Note: the PDK is modified. The flow below ran on IHP SG13G2 with a modified .lib file, in which the cells' delays, pin capacitances and power were randomly rescaled. The results are therefore not those of the original IHP SG13G2. The other PDK files (.lef, .gds, wire RC) are unchanged.

$ cat src/rtl/flag_register_stack.sv
// Status-flag register with per-bit write enables and a LIFO save/restore stack.
// Define FLAG_STACK_ERR_EN to build the sticky ovf_err/unf_err registers.
module flag_register_stack #(
   parameter int NUM_FLAGS   = 4,
   parameter int STACK_DEPTH = 4,
   localparam int CNT_W      = $clog2(STACK_DEPTH + 1)
) (
   input  logic                 clock,
   input  logic                 reset,
   input  logic [NUM_FLAGS-1:0] flags_in,
   input  logic [NUM_FLAGS-1:0] flag_we,
   input  logic                 push,
   input  logic                 pop,
   output logic [NUM_FLAGS-1:0] flags_out,
   output logic [CNT_W-1:0]     stack_count,
   output logic                 stack_full,
   output logic                 stack_empty,
   output logic                 ovf_err,
   output logic                 unf_err
);

   localparam int IDX_W = $clog2(STACK_DEPTH);
   localparam logic [CNT_W-1:0] DEPTH_C = CNT_W'(STACK_DEPTH);

   logic [NUM_FLAGS-1:0] flags_q, flags_d;
   logic [NUM_FLAGS-1:0] stack_q [STACK_DEPTH];
   logic [NUM_FLAGS-1:0] stack_d [STACK_DEPTH];
   logic [CNT_W-1:0]     count_q, count_d;

   logic                 full, empty;
   logic [IDX_W-1:0]     wr_idx, top_idx;
   logic [NUM_FLAGS-1:0] merged;
   logic                 op_swap, op_rest, op_unf, op_save, op_ovf;

   assign full    = (count_q == DEPTH_C);
   assign empty   = (count_q == '0);
   assign wr_idx  = IDX_W'(count_q);
   assign top_idx = IDX_W'(count_q - CNT_W'(1));
   assign merged  = (flags_q & ~flag_we) | (flags_in & flag_we);

   // Mutually exclusive operation decode; push+pop on empty falls to op_unf
   assign op_swap = push & pop & ~empty;
   assign op_rest = pop & ~push & ~empty;
   assign op_unf  = pop & empty;
   assign op_save = push & ~pop & ~full;
   assign op_ovf  = push & ~pop & full;

   always_comb begin
      flags_d = flags_q;
      count_d = count_q;
      stack_d = stack_q;
      unique case (1'b1)
         op_swap: begin
            flags_d          = stack_q[top_idx];
            stack_d[top_idx] = flags_q;
         end
         op_rest: begin
            flags_d = stack_q[top_idx];
            count_d = count_q - CNT_W'(1);
         end
         op_save: begin
            stack_d[wr_idx] = flags_q;
            flags_d         = merged;
            count_d         = count_q + CNT_W'(1);
         end
         default: flags_d = merged;
      endcase
   end

   always_ff @(negedge clock) begin
      if (reset) begin
         flags_q <= '0;
         count_q <= '0;
         for (int i = 0; i < STACK_DEPTH; i++) begin
            stack_q[i] <= '0;
         end
      end else begin
         flags_q <= flags_d;
         count_q <= count_d;
         stack_q <= stack_d;
      end
   end

   assign flags_out   = flags_q;
   assign stack_count = count_q;
   assign stack_full  = full;
   assign stack_empty = empty;

`ifdef FLAG_STACK_ERR_EN
   logic ovf_q, ovf_d;
   logic unf_q, unf_d;

   always_comb begin
      ovf_d = ovf_q | op_ovf;
      unf_d = unf_q | op_unf;
   end

   always_ff @(negedge clock) begin
      if (reset) begin
         ovf_q <= 1'b0;
         unf_q <= 1'b0;
      end else begin
         ovf_q <= ovf_d;
         unf_q <= unf_d;
      end
   end

   assign ovf_err = ovf_q;
   assign unf_err = unf_q;
`else
   logic unused_err_ev;
   assign unused_err_ev = op_ovf | op_unf;
   assign ovf_err       = 1'b0;
   assign unf_err       = 1'b0;
`endif

endmodule
$ cat config.mk
export PLATFORM = ihp-sg13g2
export DESIGN_NAME = flag_register_stack
export DESIGN_NICKNAME = d
export VERILOG_FILES = /design/src/rtl/flag_register_stack.sv
export SDC_FILE = /design/constraint.sdc
export NUM_CORES = 1
export LEC_CHECK = 0
export BUFFER_PORTS_ARGS = -buffer_cell sg13g2_buf_4
export CAP_MARGIN = 10
export CORE_MARGIN = 22
export CORE_UTILIZATION = 40
export CTS_BUF_LIST = sg13g2_buf_16
export DETAILED_ROUTE_END_ITERATION = 6
export GPL_TIMING_DRIVEN = 1
export LIB_FILES = /design/modified/sg13g2_stdcell_typ_1p20V_25C.lib
export PLACE_DENSITY = 0.6
export SLEW_MARGIN = 20
export SYNTH_ARGS = -nofsm -noshare
export SYNTH_HDL_FRONTEND = slang
export SYNTH_SLANG_ARGS = --single-unit
$ cat constraint.sdc
create_clock -name clock -period 0.8 [get_ports clock]
set_input_delay 0.08 -clock clock [delete_from_list [all_inputs] [get_ports clock]]
set_output_delay 0.08 -clock clock [all_outputs]
set_load 0.01 [all_outputs]
$ cat ihp-sg13g2_excerpts/config.mk
# From ihp-sg13g2/config.mk (excerpt)
# The design's config.mk overrides what is set with ?=.
export DONT_USE_CELLS += \
sg13g2_lgcp_1 \
sg13g2_sighold \
sg13g2_slgcp_1 \
sg13g2_dfrbp_2
export CORE_MARGIN ?= 17.5
export PLACE_DENSITY ?= 0.65
export MIN_ROUTING_LAYER    ?= Metal2
export MAX_ROUTING_LAYER    ?= Metal5
$ cat ihp-sg13g2_excerpts/tech.lef
# From ihp-sg13g2/lef/sg13g2_tech.lef (excerpt)
LAYER Metal1
  TYPE ROUTING ;
  DIRECTION HORIZONTAL ;
  PITCH 0.42 ;
  WIDTH 0.16 ;
END Metal1
LAYER Metal2
  TYPE ROUTING ;
  DIRECTION VERTICAL ;
  PITCH 0.48 ;
  WIDTH 0.20 ;
END Metal2
LAYER Metal3
  TYPE ROUTING ;
  DIRECTION HORIZONTAL ;
  PITCH 0.42 ;
  WIDTH 0.20 ;
END Metal3
LAYER Metal4
  TYPE ROUTING ;
  DIRECTION VERTICAL ;
  PITCH 0.48 ;
  WIDTH 0.20 ;
END Metal4
LAYER Metal5
  TYPE ROUTING ;
  DIRECTION HORIZONTAL ;
  PITCH 0.42 ;
  WIDTH 0.20 ;
END Metal5
# From ihp-sg13g2/lef/sg13g2_stdcell.lef (excerpt)
SITE CoreSite
  CLASS CORE ;
  SIZE 0.48 BY 3.78 ;
END CoreSite
$ cat ihp-sg13g2_excerpts/setRC.tcl
# From ihp-sg13g2/setRC.tcl (excerpt)
# kohm/um and pF/um, for estimates until the routed wires are extracted.
set_layer_rc -layer Metal2 -resistance 2.53519E-03 -capacitance 1.69121E-04
set_layer_rc -layer Metal3 -resistance 1.54329E-03 -capacitance 1.82832E-04
set_layer_rc -layer Metal4 -resistance 6.31424E-04 -capacitance 1.66454E-04
set_layer_rc -layer Metal5 -resistance 6.84051E-04 -capacitance 8.57431E-05
set_wire_rc -signal -resistance 2.07259E-03 -capacitance 1.73072E-04
set_wire_rc -clock -resistance 2.48603E-03 -capacitance 1.44812E-04
$ cat ihp-sg13g2_excerpts/modified/cells.lib
/* modified .lib: these are not the original PDK's values */
/* An excerpt, not the whole library; the values are the modified ones that the flow read. Cells:
   for some kinds of gate, the type with the most instances after synthesis of the first run. The
   tables are samples, cut to their first index points. Other cells, attributes and tables are
   omitted. */
/* /design/modified/sg13g2_stdcell_typ_1p20V_25C.lib (modified) */
library (sg13g2_stdcell_typ_1p20V_25C) {
  delay_model : table_lookup;
  capacitive_load_unit (1,pf);
  leakage_power_unit : "1pW";
  time_unit : "1ns";
  voltage_unit : "1V";
  nom_voltage : 1.2;
  power_lut_template (POWER_7x7ds1) {
    variable_1 : input_transition_time;
    variable_2 : total_output_net_capacitance;
  }
  lu_table_template (TIMING_DELAY_7x7ds1) {
    variable_1 : input_net_transition;
    variable_2 : total_output_net_capacitance;
  }
  power_lut_template (passive_POWER_7x1ds1) {
    variable_1 : input_transition_time;
  }
  cell (sg13g2_a22oi_1) {
    area : 10.8486;
    cell_leakage_power : 183.302;
    pin (Y) {
      direction : "output";
      function : "!((A1*A2)+(B1*B2))";
      timing () {
        related_pin : "A1";
        timing_sense : negative_unate;
        timing_type : combinational;
        cell_rise (TIMING_DELAY_7x7ds1) {
          index_1 ("0.0186, 0.0966, 0.174");
          index_2 ("0.001, 0.0234, 0.039");
          values ( \
            "0.0346082, 0.118752, 0.176474", \
            "0.0524979, 0.140068, 0.198029", \
            "0.0631363, 0.157811, 0.21629" \
          );
        }
      }
    }
    pin (A1) {
      direction : "input";
      capacitance : 0.00344501;
      rise_capacitance : 0.00341943;
      fall_capacitance : 0.00347058;
    }
    pin (A2) {
      direction : "input";
      capacitance : 0.00343622;
      rise_capacitance : 0.00349324;
      fall_capacitance : 0.00337921;
    }
    pin (B1) {
      direction : "input";
      capacitance : 0.00337204;
      rise_capacitance : 0.00352431;
      fall_capacitance : 0.00321978;
    }
    pin (B2) {
      direction : "input";
      capacitance : 0.00334708;
      rise_capacitance : 0.00341746;
      fall_capacitance : 0.00327672;
    }
  }
  cell (sg13g2_and4_1) {
    area : 14.5152;
    cell_leakage_power : 319.009;
    pin (X) {
      direction : "output";
      function : "(A*B*C*D)";
      timing () {
        related_pin : "A";
        timing_sense : positive_unate;
        timing_type : combinational;
        cell_rise (TIMING_DELAY_7x7ds1) {
          index_1 ("0.0186, 0.0966, 0.174");
          index_2 ("0.001, 0.0234");
          values ( \
            "0.0580293, 0.100291", \
            "0.0733686, 0.115981", \
            "0.0858967, 0.128976" \
          );
        }
      }
    }
    pin (A) {
      direction : "input";
      capacitance : 0.00303331;
      rise_capacitance : 0.00301619;
      fall_capacitance : 0.00305042;
    }
    pin (B) {
      direction : "input";
      capacitance : 0.00319461;
      rise_capacitance : 0.00323873;
      fall_capacitance : 0.00315048;
    }
    pin (C) {
      direction : "input";
      capacitance : 0.00318872;
      rise_capacitance : 0.00324476;
      fall_capacitance : 0.00313268;
    }
    pin (D) {
      direction : "input";
      capacitance : 0.00319891;
      rise_capacitance : 0.00326703;
      fall_capacitance : 0.00313078;
    }
  }
  cell (sg13g2_buf_2) {
    area : 9.072;
    cell_leakage_power : 515.588;
    pin (X) {
      direction : "output";
      function : "A";
      timing () {
        related_pin : "A";
        timing_sense : positive_unate;
        timing_type : combinational;
        cell_rise (TIMING_DELAY_7x7ds1) {
          index_1 ("0.0186, 0.0966");
          index_2 ("0.001, 0.0468");
          values ( \
            "0.0426119, 0.0959135", \
            "0.0710664, 0.125189" \
          );
        }
      }
    }
    pin (A) {
      direction : "input";
      capacitance : 0.00269784;
      rise_capacitance : 0.00274289;
      fall_capacitance : 0.00265279;
    }
  }
  cell (sg13g2_dfrbpq_1) {
    area : 48.9888;
    cell_leakage_power : 949.56;
    pin (Q) {
      direction : "output";
      function : "IQ";
      timing () {
        related_pin : "CLK";
        timing_sense : non_unate;
        timing_type : rising_edge;
        cell_rise (TIMING_DELAY_7x7ds1) {
          index_1 ("0.0186, 0.0966, 0.174");
          index_2 ("0.001, 0.0234, 0.039");
          values ( \
            "0.0828454, 0.117425, 0.140382", \
            "0.102758, 0.137642, 0.160661", \
            "0.116363, 0.151182, 0.174196" \
          );
        }
      }
    }
    pin (CLK) {
      direction : "input";
      capacitance : 0.00312974;
      rise_capacitance : 0.00335537;
      fall_capacitance : 0.0028665;
      internal_power () {
        rise_power (passive_POWER_7x1ds1) {
          index_1 ("0.0186, 0.0966, 0.174");
          values ( \
            "0.00651761, 0.00628969, 0.00630527" \
          );
        }
      }
    }
    pin (D) {
      direction : "input";
      capacitance : 0.00160417;
      rise_capacitance : 0.00159277;
      fall_capacitance : 0.00161558;
    }
    pin (RESET_B) {
      direction : "input";
      capacitance : 0.00574793;
      rise_capacitance : 0.00575915;
      fall_capacitance : 0.00573857;
    }
    ff (IQ,IQN) {
      clear : "RESET_B'";
      clocked_on : "CLK";
      next_state : "D";
    }
  }
  cell (sg13g2_inv_1) {
    area : 5.4432;
    cell_leakage_power : 126.636;
    pin (Y) {
      direction : "output";
      function : "!(A)";
      timing () {
        related_pin : "A";
        timing_sense : negative_unate;
        timing_type : combinational;
        cell_rise (TIMING_DELAY_7x7ds1) {
          index_1 ("0.0186, 0.0966, 0.174");
          index_2 ("0.001, 0.0234");
          values ( \
            "0.0191252, 0.0789541", \
            "0.0370451, 0.118462", \
            "0.0459971, 0.149758" \
          );
        }
      }
    }
    pin (A) {
      direction : "input";
      capacitance : 0.0030395;
      rise_capacitance : 0.00309435;
      fall_capacitance : 0.00298465;
    }
  }
  cell (sg13g2_mux2_1) {
    area : 18.144;
    cell_leakage_power : 403.996;
    pin (X) {
      direction : "output";
      function : "(!S*A0)+(S*A1)";
      timing () {
        related_pin : "A0";
        timing_sense : positive_unate;
        timing_type : combinational;
        cell_rise (TIMING_DELAY_7x7ds1) {
          index_1 ("0.0186, 0.0966, 0.174");
          index_2 ("0.001, 0.0234");
          values ( \
            "0.0653205, 0.123709", \
            "0.0946831, 0.153347", \
            "0.114664, 0.174066" \
          );
        }
      }
      internal_power () {
        related_pin : "S";
        rise_power (POWER_7x7ds1) {
          index_1 ("0.0186, 0.0966");
          index_2 ("0.001, 0.0234");
          values ( \
            "0.00717065, 0.00747132", \
            "0.00709849, 0.00738392" \
          );
        }
      }
    }
    pin (A0) {
      direction : "input";
      capacitance : 0.00275274;
      rise_capacitance : 0.00279478;
      fall_capacitance : 0.0027107;
    }
    pin (A1) {
      direction : "input";
      capacitance : 0.00285576;
      rise_capacitance : 0.00289763;
      fall_capacitance : 0.0028139;
    }
    pin (S) {
      direction : "input";
      capacitance : 0.00499981;
      rise_capacitance : 0.00504562;
      fall_capacitance : 0.00495399;
    }
  }
  cell (sg13g2_nand2_1) {
    area : 7.2576;
    cell_leakage_power : 127.556;
    pin (Y) {
      direction : "output";
      function : "!(A*B)";
      timing () {
        related_pin : "A";
        timing_sense : negative_unate;
        timing_type : combinational;
        cell_rise (TIMING_DELAY_7x7ds1) {
          index_1 ("0.0186, 0.0966");
          index_2 ("0.001, 0.0234, 0.039");
          values ( \
            "0.0145395, 0.0555906, 0.0832614", \
            "0.0279716, 0.0828883, 0.111546" \
          );
        }
      }
    }
    pin (A) {
      direction : "input";
      capacitance : 0.00279935;
      rise_capacitance : 0.00283981;
      fall_capacitance : 0.00275889;
    }
    pin (B) {
      direction : "input";
      capacitance : 0.00288878;
      rise_capacitance : 0.00300315;
      fall_capacitance : 0.00277439;
    }
  }
  cell (sg13g2_nor2b_1) {
    area : 9.072;
    cell_leakage_power : 221.439;
    pin (Y) {
      direction : "output";
      function : "!(A+!B_N)";
      timing () {
        related_pin : "A";
        timing_sense : negative_unate;
        timing_type : combinational;
        cell_rise (TIMING_DELAY_7x7ds1) {
          index_1 ("0.0186, 0.0966, 0.174");
          index_2 ("0.001, 0.0234");
          values ( \
            "0.0250786, 0.119342", \
            "0.0413604, 0.144386", \
            "0.0501376, 0.168129" \
          );
        }
      }
      internal_power () {
        related_pin : "B_N";
        rise_power (POWER_7x7ds1) {
          index_1 ("0.0186, 0.0966");
          index_2 ("0.001, 0.0234");
          values ( \
            "0.00227024, 0.00235726", \
            "0.0022184, 0.00232979" \
          );
        }
      }
    }
    pin (A) {
      direction : "input";
      capacitance : 0.00301118;
      rise_capacitance : 0.0030873;
      fall_capacitance : 0.00293507;
    }
    pin (B_N) {
      direction : "input";
      capacitance : 0.00233391;
      rise_capacitance : 0.00236501;
      fall_capacitance : 0.00230281;
    }
  }
  cell (sg13g2_o21ai_1) {
    area : 9.072;
    cell_leakage_power : 196.292;
    pin (Y) {
      direction : "output";
      function : "!((A1+A2)*B1)";
      timing () {
        related_pin : "A1";
        timing_sense : negative_unate;
        timing_type : combinational;
        cell_rise (TIMING_DELAY_7x7ds1) {
          index_1 ("0.0186, 0.0966");
          index_2 ("0.001, 0.0234");
          values ( \
            "0.0507995, 0.169957", \
            "0.0724647, 0.194584" \
          );
        }
      }
    }
    pin (A1) {
      direction : "input";
      capacitance : 0.00458531;
      rise_capacitance : 0.00471128;
      fall_capacitance : 0.00445933;
    }
    pin (A2) {
      direction : "input";
      capacitance : 0.00454322;
      rise_capacitance : 0.00479745;
      fall_capacitance : 0.00428898;
    }
    pin (B1) {
      direction : "input";
      capacitance : 0.0043651;
      rise_capacitance : 0.00448748;
      fall_capacitance : 0.00424271;
    }
  }
  cell (sg13g2_tiehi) {
    area : 7.2576;
    cell_leakage_power : 131.229;
    pin (L_HI) {
      direction : "output";
      function : "1";
    }
  }
  cell (sg13g2_xnor2_1) {
    area : 14.5152;
    cell_leakage_power : 294.098;
    pin (Y) {
      direction : "output";
      function : "!(A^B)";
      timing () {
        related_pin : "A";
        timing_sense : non_unate;
        timing_type : combinational;
        cell_rise (TIMING_DELAY_7x7ds1) {
          index_1 ("0.0186, 0.0966, 0.174");
          index_2 ("0.001, 0.0234, 0.039");
          values ( \
            "0.0359014, 0.123034, 0.182389", \
            "0.0540789, 0.144265, 0.20386", \
            "0.0653712, 0.162602, 0.222712" \
          );
        }
      }
    }
    pin (A) {
      direction : "input";
      capacitance : 0.0069148;
      rise_capacitance : 0.00695563;
      fall_capacitance : 0.00687398;
    }
    pin (B) {
      direction : "input";
      capacitance : 0.00625862;
      rise_capacitance : 0.00628482;
      fall_capacitance : 0.00623242;
    }
  }
}
(results with the modified .lib)
Cells and area after synthesis of the first run, for the excerpt's cell types
- instances and area (cell ; count ; total area (µm²)):
    nor2b_1 ; 26 ; 235.9
    dfrbpq_1 ; 23 ; 1126.7
    mux2_1 ; 20 ; 362.9
    a22oi_1 ; 3 ; 32.5
    buf_2 ; 3 ; 27.2
    nand2_1 ; 3 ; 21.8
    inv_1 ; 2 ; 10.9
    and4_1 ; 1 ; 14.5
    xnor2_1 ; 1 ; 14.5
    o21ai_1 ; 1 ; 9.1
    tiehi ; 1 ; 7.3
    types not in the excerpt (18) ; 43 ; 602.4
    all cells ; 127 ; 2465.7

(results with the modified .lib)
==> results of run 1 <==
cell usage in the layout, fill, tap and decap left out, drive strengths merged:
cell,synthesis,layout
nor3,8,8
nand2,3,3
a22oi,3,3
buf,10,63
dfrbpq,23,23
nand3b,1,1
mux2,20,20
and4,1,1
a21o,1,1
a21oi,3,3
tiehi,1,23
nor2,10,10
mux4,4,4
nand2b,2,2
xor2,1,1
nor4,1,1
inv,2,25
tielo,1,2
o21ai,1,1
xnor2,1,1
a221oi,1,1
nor2b,29,29
cells in the mapped netlist, types with 2 or more instances:
cell      number
nor2b_1       26
dfrbpq_1      23
mux2_1        20
nor2_1        10
nor3_1         6
mux4_1         4
a21oi_1        3
a22oi_1        3
buf_1          3
buf_2          3
nand2_1        3
nor2b_2        3
buf_8          2
inv_1          2
nor3_2         2
cell type report:
type,instances,area share [%]
tie,25,4.99
clock buffer,5,6.23
timing repair buffer,58,21.0
multi-input combinational,90,32.7
clock inverter,24,3.59
inverter,1,0.150
sequential,23,31.3
cells by family (layout without fill, tap and decap cells):
| kind of cell | Yosys count | after routing | share of synthesized area [%] |
|---|---|---|---|
| and+or+nand+nor | 55 | 55 | 21.0 |
| buffers and inverters | 12 | 88 | 6.77 |
| DFF | 23 | 23 | 45.7 |
| muxes | 24 | 24 | 20.9 |
| other | 2 | 25 | 0.589 |
| AOI/OAI and AO/OA | 9 | 9 | 3.90 |
| xor gates and xnor gates | 2 | 2 | 1.18 |
how the worst max path moves through the flow:
stage / from / to / slack [ns] / depth (start not counted)
3_5_place_dp: pop / stack_q[7]$_SDFFE_NP0P_ / -0.22 / 5
2_1_floorplan: pop / stack_q[4]$_SDFFE_NP0P_ / -0.14 / 5
5_1_grt: stack_count[2]$_SDFFE_NP0P_ / stack_full / -0.17 / 3
3_3_place_gp: pop / stack_q[7]$_SDFFE_NP0P_ / -0.20 / 5
4_1_cts: stack_count[2]$_SDFFE_NP0P_ / stack_full / -0.14 / 3
6_report: stack_count[2]$_SDFFE_NP0P_ / stack_full / -0.13 / 3
what timing repair did:
item,CTS,global route
setup buffers,19,8
setup endpoints to repair,29,30
resized for setup,19,20
pin swaps,1,4
metal layers:
layer   track usage, %  vias up  wire (um)
Metal4               0        0         39
Metal5               0        -          0
Metal3            7.61        8       2250
Metal2            11.6      514       2740
Metal1               -      629          -
sequential cells by signal (all words and copies together), names as in the netlist:
register,count
flags_out,4
stack_count,3
stack_q,16
power by group through the flow:
stage,registers (mW),logic [mW],clock network [mW]
2_1_floorplan,0.970,0.156,0.143
3_3_place_gp,0.969,0.224,0.143
3_5_place_dp,0.971,0.226,0.143
4_1_cts,0.967,0.248,1.13
5_1_grt,0.963,0.304,1.23
6_report,0.962,0.276,1.12
worst min-delay path, cell delays in order, from the launching register on:
cell      delay (ns)
dfrbpq_1        0.09
nor2b_1         0.05
mux2_1          0.08
stage by stage:
step | setup TNS, ns | setup WS [ns] | utilization [%] | instances | hold slack (ns)
after CTS | -0.733 | -0.144 | 59.0 | 219 | 0.238
after detailed placement | -4.08 | -0.217 | 49.9 | 181 | 0.237
after floorplan | -1.88 | -0.137 | - | 150 | 0.200
after global routing | -1.47 | -0.174 | 61.5 | 226 | 0.248
after global placement | -3.87 | -0.201 | 49.9 | 181 | 0.234
final | -0.938 | -0.135 | 61.5 | 226 | 0.240
==> reports/results.tsv, run 1 <==
stage	metric	value	unit
run_status	status	complete, but fails checks	
run_status	violations	setup timing	
die	dieArea	0.0150	sq mm
die	die_x	123	um
power_and_ir_drop	pwr-share-seq	40.8	%
synth	ys_seq_elements	23	
global_routing	grt_use_total	4.68	%
setup_path	path_delay_family	simple AND/OR/NAND/NOR gates	
min_path	min_to	stack_q[11]$_SDFFE_NP0P_	
clock_network	root_buffer	buf_16	
global_routing	grt_pass1_vias	1220	
setup_path	worst-endpoint-required	0.72	ns
setup_path	crit_buf_inv	1	
placed_design	placed_area	0.00295	sq mm
setup_path	slowest_delay	0.10	ns
die	die_y	123	um
finish	nets	239	
global_routing	grt_start_max_net_pins	9	
power_and_ir_drop	ir_drop	3.78	mV
drt	routed_wl	5030	um
power_and_ir_drop	p_total	2.36	mW
finish	n_antenna_cell	0	
clock_network	cts_buffers	5	
power_and_ir_drop	power.internal	1.64	mW
power_and_ir_drop	p_switching	0.718	mW
sta	rsz0062_at_grt	yes	
synth	ys_seq_area_share	45.7	%
sta	hold_viol_final	0	
global_routing	grt_first_pass_wirelength	7960	um
drt	dr.pass1.iters	4	
finish	area_growth_syn_to_layout	47.5	%
drt	ant_nets	0	
die	core	0.00591	sq mm
power_and_ir_drop	p_comb_share	11.7	%
sta	setup_viol	21	
power_and_ir_drop	pwr-share-clk	47.5	%
sta	fin_ws	-0.135	ns
drt	post_drt_wl_per_cell	22.3	um
finish	register_area	0.00114	sq mm
clock_network	htreeDepth	2	
setup_path	r2r.worst_path.cells	8	
setup_path	rr_endpoint	stack_q[1]$_SDFFE_NP0P_	
setup_path	crit_top_cell	nor2b_2	
setup_path	regToRegStartpoint	stack_count[1]$_SDFFE_NP0P_	
global_routing	grt_antenna_before_repair	0	
setup_path	path_class	reg -> out	
sta	clock_skew	0.00864	ns
synth	synth.distinct_cells	29	
synth	synth_ff_type	dfrbpq_1	
placed_design	place_congestion	0.505	
sta	drv_fanout	0	
synth	syn_inst	127	
min_path	whs_path_depth	2	
min_path	min_path_type	reg -> reg	
clock_network	cts_tree	built	
synth	yosysTopAreaCell	dfrbpq_1	
setup_path	cp-end-kind	output port	
setup_path	worstPathArrival	0.85	ns
setup_path	r2r_slack	-0.06	ns
synth	yosys_warnings	1	
synth	syn_area_per_cell	19.4	sq um
sta	max_slew_margin	95.0	%
setup_path	critPathSlowestCell	dfrbpq_2	
sta	tightest_slew	0.124	ns
synth	synth_top_area_share	45.7	%
drt	drc_errors	0	
clock_network	path_clk_slew	0.02	ns
drt	vias_per_cell	5.09	
setup_path	startpoint_type	flip-flop	
finish	layout-drive-gt1-share	27.9	%
flow_run	drv_cap	0	
drt	detail_route.iter0.violations	25	
power_and_ir_drop	swShare	30.4	%
finish	multi_input_area	0.00119	sq mm
die	start_util	41.7	%
setup_path	cp_max_fo	3	
finish	fin_area	0.00364	sq mm
placed_design	io_buffers	20	
setup_path	path_cells	nor2b_2 > nor2b_2 > buf_8	
die	tap_cells	0	
clock_network	cts_hold_buf	0	
sta	slew_violations	0	
die	fp-row-count	20	
clock_network	clk_latency	0.14	ns
power_and_ir_drop	cellLeakagePower	389	nW
die	pin_count	23	
placed_design	dpl.hpwl	3460	um
global_routing	grt-ovfl-total	0	
finish	n_fill_cell	306	
min_path	min_from	stack_q[11]$_SDFFE_NP0P_	
synth	ys_top_cells_by_area	dfrbpq_1, mux2_1, nor2b_1	
clock_network	clock_path_buffers	2	
synth	synth_area	0.00247	sq mm
power_and_ir_drop	pwr_density_cell	648	mW/mm^2
clock_network	clock_sinks	23	
drt	via_count	1151	
Power figures use the tool's default switching activity.
==> run 2: changes to the inputs <==
--- a/config.mk
+++ b/config.mk
@@ -14,5 +14,5 @@
 export GPL_TIMING_DRIVEN = 1
 export LIB_FILES = /design/modified/sg13g2_stdcell_typ_1p20V_25C.lib
-export PLACE_DENSITY = 0.6
+export PLACE_DENSITY = 0.65
 export SLEW_MARGIN = 20
 export SYNTH_ARGS = -nofsm -noshare
==> constraint.sdc (replaced) <==
create_clock -name clock -period 0.8 [get_ports clock]
set_input_delay 0.08 -clock clock [delete_from_list [all_inputs] [get_ports clock]]
set_output_delay 0.08 -clock clock [all_outputs]
set_load 0.05 [all_outputs]
(results with the modified .lib)
==> run 2 against run 1 <==
- the flow still finishes with violations (setup timing)
- die area unchanged
- sequential power about the same
- sequential share of layout area increased by 0.44 points
- core utilization decreased by 0.86 points
- clock skew increased by 0.0027 ns
- combinational power increased by 16%
- final cell count decreased by 4.0%
- setup slack got worse by 0.0040 ns
- via count decreased by 0.78%
- first-iteration DRC count increased by 96%
- total power increased by 2.6%
- critical path type unchanged
- largest power group unchanged
==> reports/results.tsv, run 2 (synthesized netlist as in run 1, its figures left out) <==
stage	metric	value	unit	change
global_routing	grt_use_total	4.58	%	-0.099 points
min_path	min_path_type	reg -> reg		
global_routing	grt_start_max_net_pins	9		unchanged
finish	final_cell_mix	inv_1, nor2b_1, tiehi		
die	core	0.00591	sq mm	unchanged
drt	routed_wl	4810	um	-4.3%
global_routing	grt_pass1_vias	1277		+4.7%
power_and_ir_drop	p_total	2.42	mW	+2.6%
placed_design	io_buffers	20		unchanged
clock_network	cts_tree	built		
min_path	min_to	stack_q[11]$_SDFFE_NP0P_		
finish	nets	230		-3.8%
sta	tightest_slew	0.123	ns	-0.000863 ns
power_and_ir_drop	p_switching	0.776	mW	+8.1%
die	die_y	123	um	unchanged
setup_path	cp_max_fo	3		unchanged
global_routing	metal4_usage	0.338	%	+0.34 points
finish	max_flop_register	stack_q		
global_routing	top_usage_layer	Metal2		
clock_network	cts_buffers	5		unchanged
placed_design	place_congestion	0.505		+0.14%
power_and_ir_drop	power.internal	1.64	mW	+0.25%
setup_path	regToRegStartpoint	stack_count[1]$_SDFFE_NP0P_		
setup_path	path_class	reg -> out		
drt	post_drt_wl_per_cell	22.2	um	-0.37%
drt	via_count	1142		-0.78%
setup_path	r2r_slack	0.03	ns	+0.09 ns
die	dieArea	0.0150	sq mm	unchanged
setup_path	rr_endpoint	stack_q[6]$_SDFFE_NP0P_		
clock_network	htreeDepth	2		unchanged
finish	n_fill_cell	303		-0.98%
clock_network	path_clk_slew	0.03	ns	about the same
clock_network	cts_hold_buf	0		unchanged
sta	clock_skew	0.0114	ns	+0.00271 ns
sta	slew_violations	0		unchanged
sta	rsz0062_at_grt	yes		
finish	multi_input_area	0.00119	sq mm	+0.30%
global_routing	use_metal3	7.54	%	-0.069 points
run_status	status	complete, but fails checks		
die	start_util	41.7	%	unchanged
finish	area_growth_syn_to_layout	45.5	%	
global_routing	grt-ovfl-total	0		unchanged
drt	vias_per_cell	5.26		+3.3%
sta	drv_fanout	0		unchanged
power_and_ir_drop	pwr-share-seq	39.8	%	-1.0 points
setup_path	cp-end-kind	output port		
drt	dr.pass1.iters	4		unchanged
min_path	min_from	stack_q[11]$_SDFFE_NP0P_		
power_and_ir_drop	pwr-share-clk	46.9	%	-0.6 points
global_routing	grt_antenna_before_repair	0		unchanged
setup_path	startpoint_type	flip-flop		
die	pin_count	23		unchanged
sta	hold_viol_final	0		unchanged
finish	layout-drive-gt1-share	26.3	%	-1.6 points
setup_path	worst-endpoint-required	0.72	ns	about the same
clock_network	root_buffer	buf_16		
finish	register_area	0.00114	sq mm	unchanged
placed_design	dpl.hpwl	3380	um	-2.5%
sta	holdWs	0.239	ns	-0.000418 ns
finish	largest_reg_flops	16		unchanged
placed_design	pre_cts_slack	-0.202	ns	+0.0151 ns
power_and_ir_drop	pwr_density_cell	675	mW/mm^2	+4.1%
die	die_x	123	um	unchanged
clock_network	clock_path_buffers	2		unchanged
drt	detail_route.iter0.violations	49		+96%
placed_design	placed_area	0.00296	sq mm	+0.49%
drt	ant_nets	0		unchanged
power_and_ir_drop	p_comb_share	13.3	%	+1.6 points
global_routing	grt_use_metal2	10.9	%	-0.71 points
sta	max_slew_margin	95.1	%	about the same
power_and_ir_drop	ir_drop	4.55	mV	+21%
flow_run	drv_cap	0		unchanged
setup_path	worstPathArrival	0.86	ns	about the same
run_status	violations	setup timing		
clock_network	clock_sinks	23		unchanged
finish	final_common_cell	inv_1		
finish	fin_area	0.00359	sq mm	-1.4%
setup_path	r2r.worst_path.cells	7		-1
die	tap_cells	0		unchanged
power_and_ir_drop	swShare	32.1	%	+1.6 points
min_path	whs_path_depth	2		unchanged
global_routing	grt_first_pass_wirelength	7630	um	-4.2%
clock_network	clk_latency	0.14	ns	about the same
finish	n_antenna_cell	0		unchanged
drt	drc_errors	0		unchanged
sta	fin_setup_tns	-0.949	ns	-0.0113 ns
die	fp-row-count	20		unchanged
sta	setup_viol	19		-9.5%
sta	fin_ws	-0.139	ns	-0.00396 ns
power_and_ir_drop	cellLeakagePower	398	nW	+2.3%
run 2: changes by cell type in the layout (fill, tap and decap cells not counted):
| cell | change |
|---|---|
| buf_1 | -3 |
| buf_8 | +3 |
| nor2_1 | -1 |
| nor2b_2 | -2 |
| buf_2 | -5 |
| buf_4 | -4 |
| nor3_2 | +1 |
| nor3_1 | -1 |
| nor2b_1 | +2 |
| nor2_2 | +1 |
run 2: worst max-delay path: stages, from the launching register on:
cell and delay [ns]:
dfrbpq_2 0.10, nor2b_2 0.07, nor2b_2 0.08, buf_8 0.07
run 2: per-layer routing:
layer	routed length, um	vias to the layer above
Metal1	-	609
Metal2	2550	507
Metal3	2120	26
Metal4	147	0
Metal5	0	-
run 2: how the worst max path moves through the flow:
stage / from / end / slack [ns] / cells after the start
2_1_floorplan: pop / stack_q[4]$_SDFFE_NP0P_ / -0.14 / 5
3_3_place_gp: pop / stack_q[5]$_SDFFE_NP0P_ / -0.20 / 5
3_5_place_dp: pop / stack_q[6]$_SDFFE_NP0P_ / -0.20 / 5
4_1_cts: stack_count[2]$_SDFFE_NP0P_ / stack_full / -0.16 / 3
5_1_grt: stack_count[2]$_SDFFE_NP0P_ / stack_full / -0.17 / 3
6_report: stack_count[2]$_SDFFE_NP0P_ / stack_full / -0.14 / 3
run 2: metrics by stage:
| stage | std cells | util [%] |
|---|---|---|
| finish | 217 | 60.6 |
| global route | 217 | 60.6 |
| CTS | 215 | 59.8 |
| detailed placement | 181 | 50.1 |
| global placement | 181 | 50.1 |
| floorplan | 150 | - |
run 2: cell type report:
class / count / share of cell area (%)
clock buffer: 5 / 6.32
clock inverter: 24 / 3.64
inverter: 1 / 0.152
multi-input combinational: 90 / 33.3
sequential: 23 / 31.8
tie: 25 / 5.06
timing repair buffer: 49 / 19.8
run 2: power groups by stage:
stage | registers, mW | logic (mW) | clock network [mW]
floorplan | 1.00 | 0.171 | 0.143
global placement | 0.971 | 0.268 | 0.143
detailed placement | 0.972 | 0.273 | 0.143
CTS | 0.968 | 0.308 | 1.15
global route | 0.965 | 0.349 | 1.25
finish | 0.964 | 0.321 | 1.14
run 2: what timing repair did:
action / CTS / global route
pin swaps: 3 / 1
endpoints found under the setup margin: 23 / 29
setup buffers: 6 / 5
gates resized for setup: 26 / 5
==> run 3: changes to the inputs <==
Settings changed: PLACE_DENSITY 0.65 to 0.7, SKIP_LAST_GASP set to 1.
(results with the modified .lib)
==> run 3 against run 2 <==
- the flow still finishes with violations (setup timing)
- critical path depth unchanged
- hold slack improved by 0.0039 ns
- core utilization increased by 0.92 points
- design area increased by 1.5%
- total power increased by 0.88%
- critical endpoint unchanged
==> reports/results.tsv, run 3 (synthesized netlist as in run 1, its figures left out) <==
stage	metric	value	unit	change
sta	fin_ws	-0.151	ns	-0.0123 ns
die	tap_cells	0		unchanged
clock_network	clock_path_buffers	2		unchanged
global_routing	grt_use_metal2	13.2	%	+2.3 points
placed_design	dpl.hpwl	3410	um	+1.1%
finish	max_flop_register	stack_q		
global_routing	grt-ovfl-total	0		unchanged
global_routing	grt_use_total	4.67	%	+0.086 points
min_path	min_path_type	reg -> reg		
sta	rsz0062_at_grt	yes		
power_and_ir_drop	power.internal	1.65	mW	+0.50%
drt	dr_wl_metal4	165	um	+12%
sta	fin_setup_tns	-1.11	ns	-0.165 ns
setup_path	cp-end-kind	output port		
drt	via_count	1197		+4.8%
global_routing	use_metal3	6.25	%	-1.3 points
clock_network	root_buffer	buf_16		
drt	post_drt_wl_per_cell	23.3	um	+4.9%
global_routing	top_usage_layer	Metal2		
drt	metal2Wirelength	3060	um	+20%
finish	layout-drive-gt1-share	24.8	%	-1.5 points
power_and_ir_drop	pwr-share-clk	46.9	%	about the same
placed_design	io_buffers	20		unchanged
die	core	0.00591	sq mm	unchanged
die	pin_count	23		unchanged
global_routing	grt_start_max_net_pins	9		unchanged
global_routing	metal4_usage	0.154	%	-0.18 points
sta	max_slew_margin	92.2	%	-2.9 points
global_routing	grt_pass1_vias	1224		-4.2%
die	fp-row-count	20		unchanged
finish	nets	235		+2.2%
run_status	status	complete, but fails checks		
clock_network	cts_buffers	5		unchanged
setup_path	worst-endpoint-required	0.72	ns	about the same
power_and_ir_drop	ir_drop	3.36	mV	-26%
drt	drc_errors	0		unchanged
finish	final_cell_mix	inv_1, nor2b_1, tiehi		
sta	slew_violations	0		unchanged
finish	largest_reg_flops	16		unchanged
sta	tightest_slew	0.195	ns	+0.0717 ns
clock_network	cts_hold_buf	0		unchanged
finish	area_growth_syn_to_layout	47.7	%	
drt	routed_wl	5160	um	+7.3%
placed_design	placed_cells	182		+0.55%
drt	detail_route.iter0.violations	42		-14%
finish	final_common_cell	inv_1		
die	dieArea	0.0150	sq mm	unchanged
power_and_ir_drop	pwr_density_cell	671	mW/mm^2	-0.63%
setup_path	cp_max_fo	3		unchanged
power_and_ir_drop	pwr-share-seq	39.5	%	-0.3 points
finish	layout.cells.non_filler	222		+2.3%
flow_run	drv_cap	0		unchanged
placed_design	pre_cts_slack	-0.213	ns	-0.0112 ns
power_and_ir_drop	swShare	32.3	%	+0.26 points
sta	setup_viol	21		+2
drt	ant_nets	0		unchanged
power_and_ir_drop	p_total	2.44	mW	+0.88%
setup_path	worstPathArrival	0.87	ns	about the same
clock_network	clk_latency	0.15	ns	about the same
power_and_ir_drop	cellLeakagePower	399	nW	about the same
drt	dr_wl_metal3	1930	um	-8.6%
clock_network	path_clk_slew	0.02	ns	about the same
clock_network	cts_tree	built		
die	die_x	123	um	unchanged
finish	n_antenna_cell	0		unchanged
global_routing	grt_antenna_before_repair	0		unchanged
sta	hold_viol_final	0		unchanged
sta	clock_skew	0.0185	ns	+0.00712 ns
run_status	violations	setup timing		
setup_path	startpoint_type	flip-flop		
placed_design	place_congestion	0.496		-1.9%
power_and_ir_drop	p_switching	0.790	mW	+1.7%
clock_network	clock_sinks	23		unchanged
clock_network	htreeDepth	2		unchanged
die	start_util	41.7	%	unchanged
setup_path	path_class	reg -> out		
die	die_y	123	um	unchanged
drt	dr.pass1.iters	4		unchanged
power_and_ir_drop	p_comb_share	13.6	%	+0.3 points
drt	vias_per_cell	5.39		+2.5%
global_routing	grt_first_pass_wirelength	7880	um	+3.2%
sta	drv_fanout	0		unchanged
run 3: cell types whose count changed in the layout (fill, tap and decap cells not counted), sizes merged:
cell	delta
buf	+5
run 3: layer usage:
layer	vias to the layer above	share of wire, %
Metal2	541	59
Metal4	0	3.2
Metal1	627	-
Metal3	29	37
Metal5	-	0
run 3: power by group through the flow:
stage | clock network, mW | registers (mW) | logic, mW
final | 1.15 | 0.965 | 0.333
after global routing | 1.24 | 0.966 | 0.361
after CTS | 1.13 | 0.970 | 0.312
after detailed placement | 0.143 | 0.971 | 0.275
after global placement | 0.143 | 0.970 | 0.271
after floorplan | 0.143 | 1.00 | 0.171
run 3: repair_timing:
item | in CTS | in global routing
resized for setup | 23 | 7
pin swaps | 3 | 4
endpoints found under the setup margin | 26 | 25
setup buffers | 5 | 7
run 3: final timing paths:
path / startpoint / end / slack [ns] / cells past startpoint
worst max-delay path: stack_count[2]$_SDFFE_NP0P_ / stack_full / -0.15 / 3
worst max register to register: stack_count[0]$_SDFFE_NP0P_ / stack_q[4]$_SDFFE_NP0P_ / -0.02 / 6
worst min register to register: stack_q[10]$_SDFFE_NP0P_ / stack_q[10]$_SDFFE_NP0P_ / 0.24 / 2
worst min-delay path: stack_q[10]$_SDFFE_NP0P_ / stack_q[10]$_SDFFE_NP0P_ / 0.24 / 2
run 3: layout make-up:
type | instances | area (sq um)
clock buffers | 5 | 227
multi-input cells | 90 | 1180
tie cells | 25 | 181
clock inverters | 24 | 131
fillers | 285 | 2270
repair buffers | 54 | 778
inverters | 1 | 5.44
flip-flops and latches | 23 | 1140
run 3: stage by stage:
step | cell area [sq um] | util [%] | hold WS (ns)
detailed placement | 2990 | 50.5 | 0.237
CTS | 3550 | 60.0 | 0.241
global route | 3640 | 61.6 | 0.250
global placement | 2990 | 50.5 | 0.235
floorplan | 2680 | - | 0.215
finish | 3640 | 61.6 | 0.243
run 3: worst max-delay path: stages, from the launching register on:
cell      delay (ns)
dfrbpq_2        0.10
nor2b_2         0.08
nor2b_2         0.09
buf_8           0.07
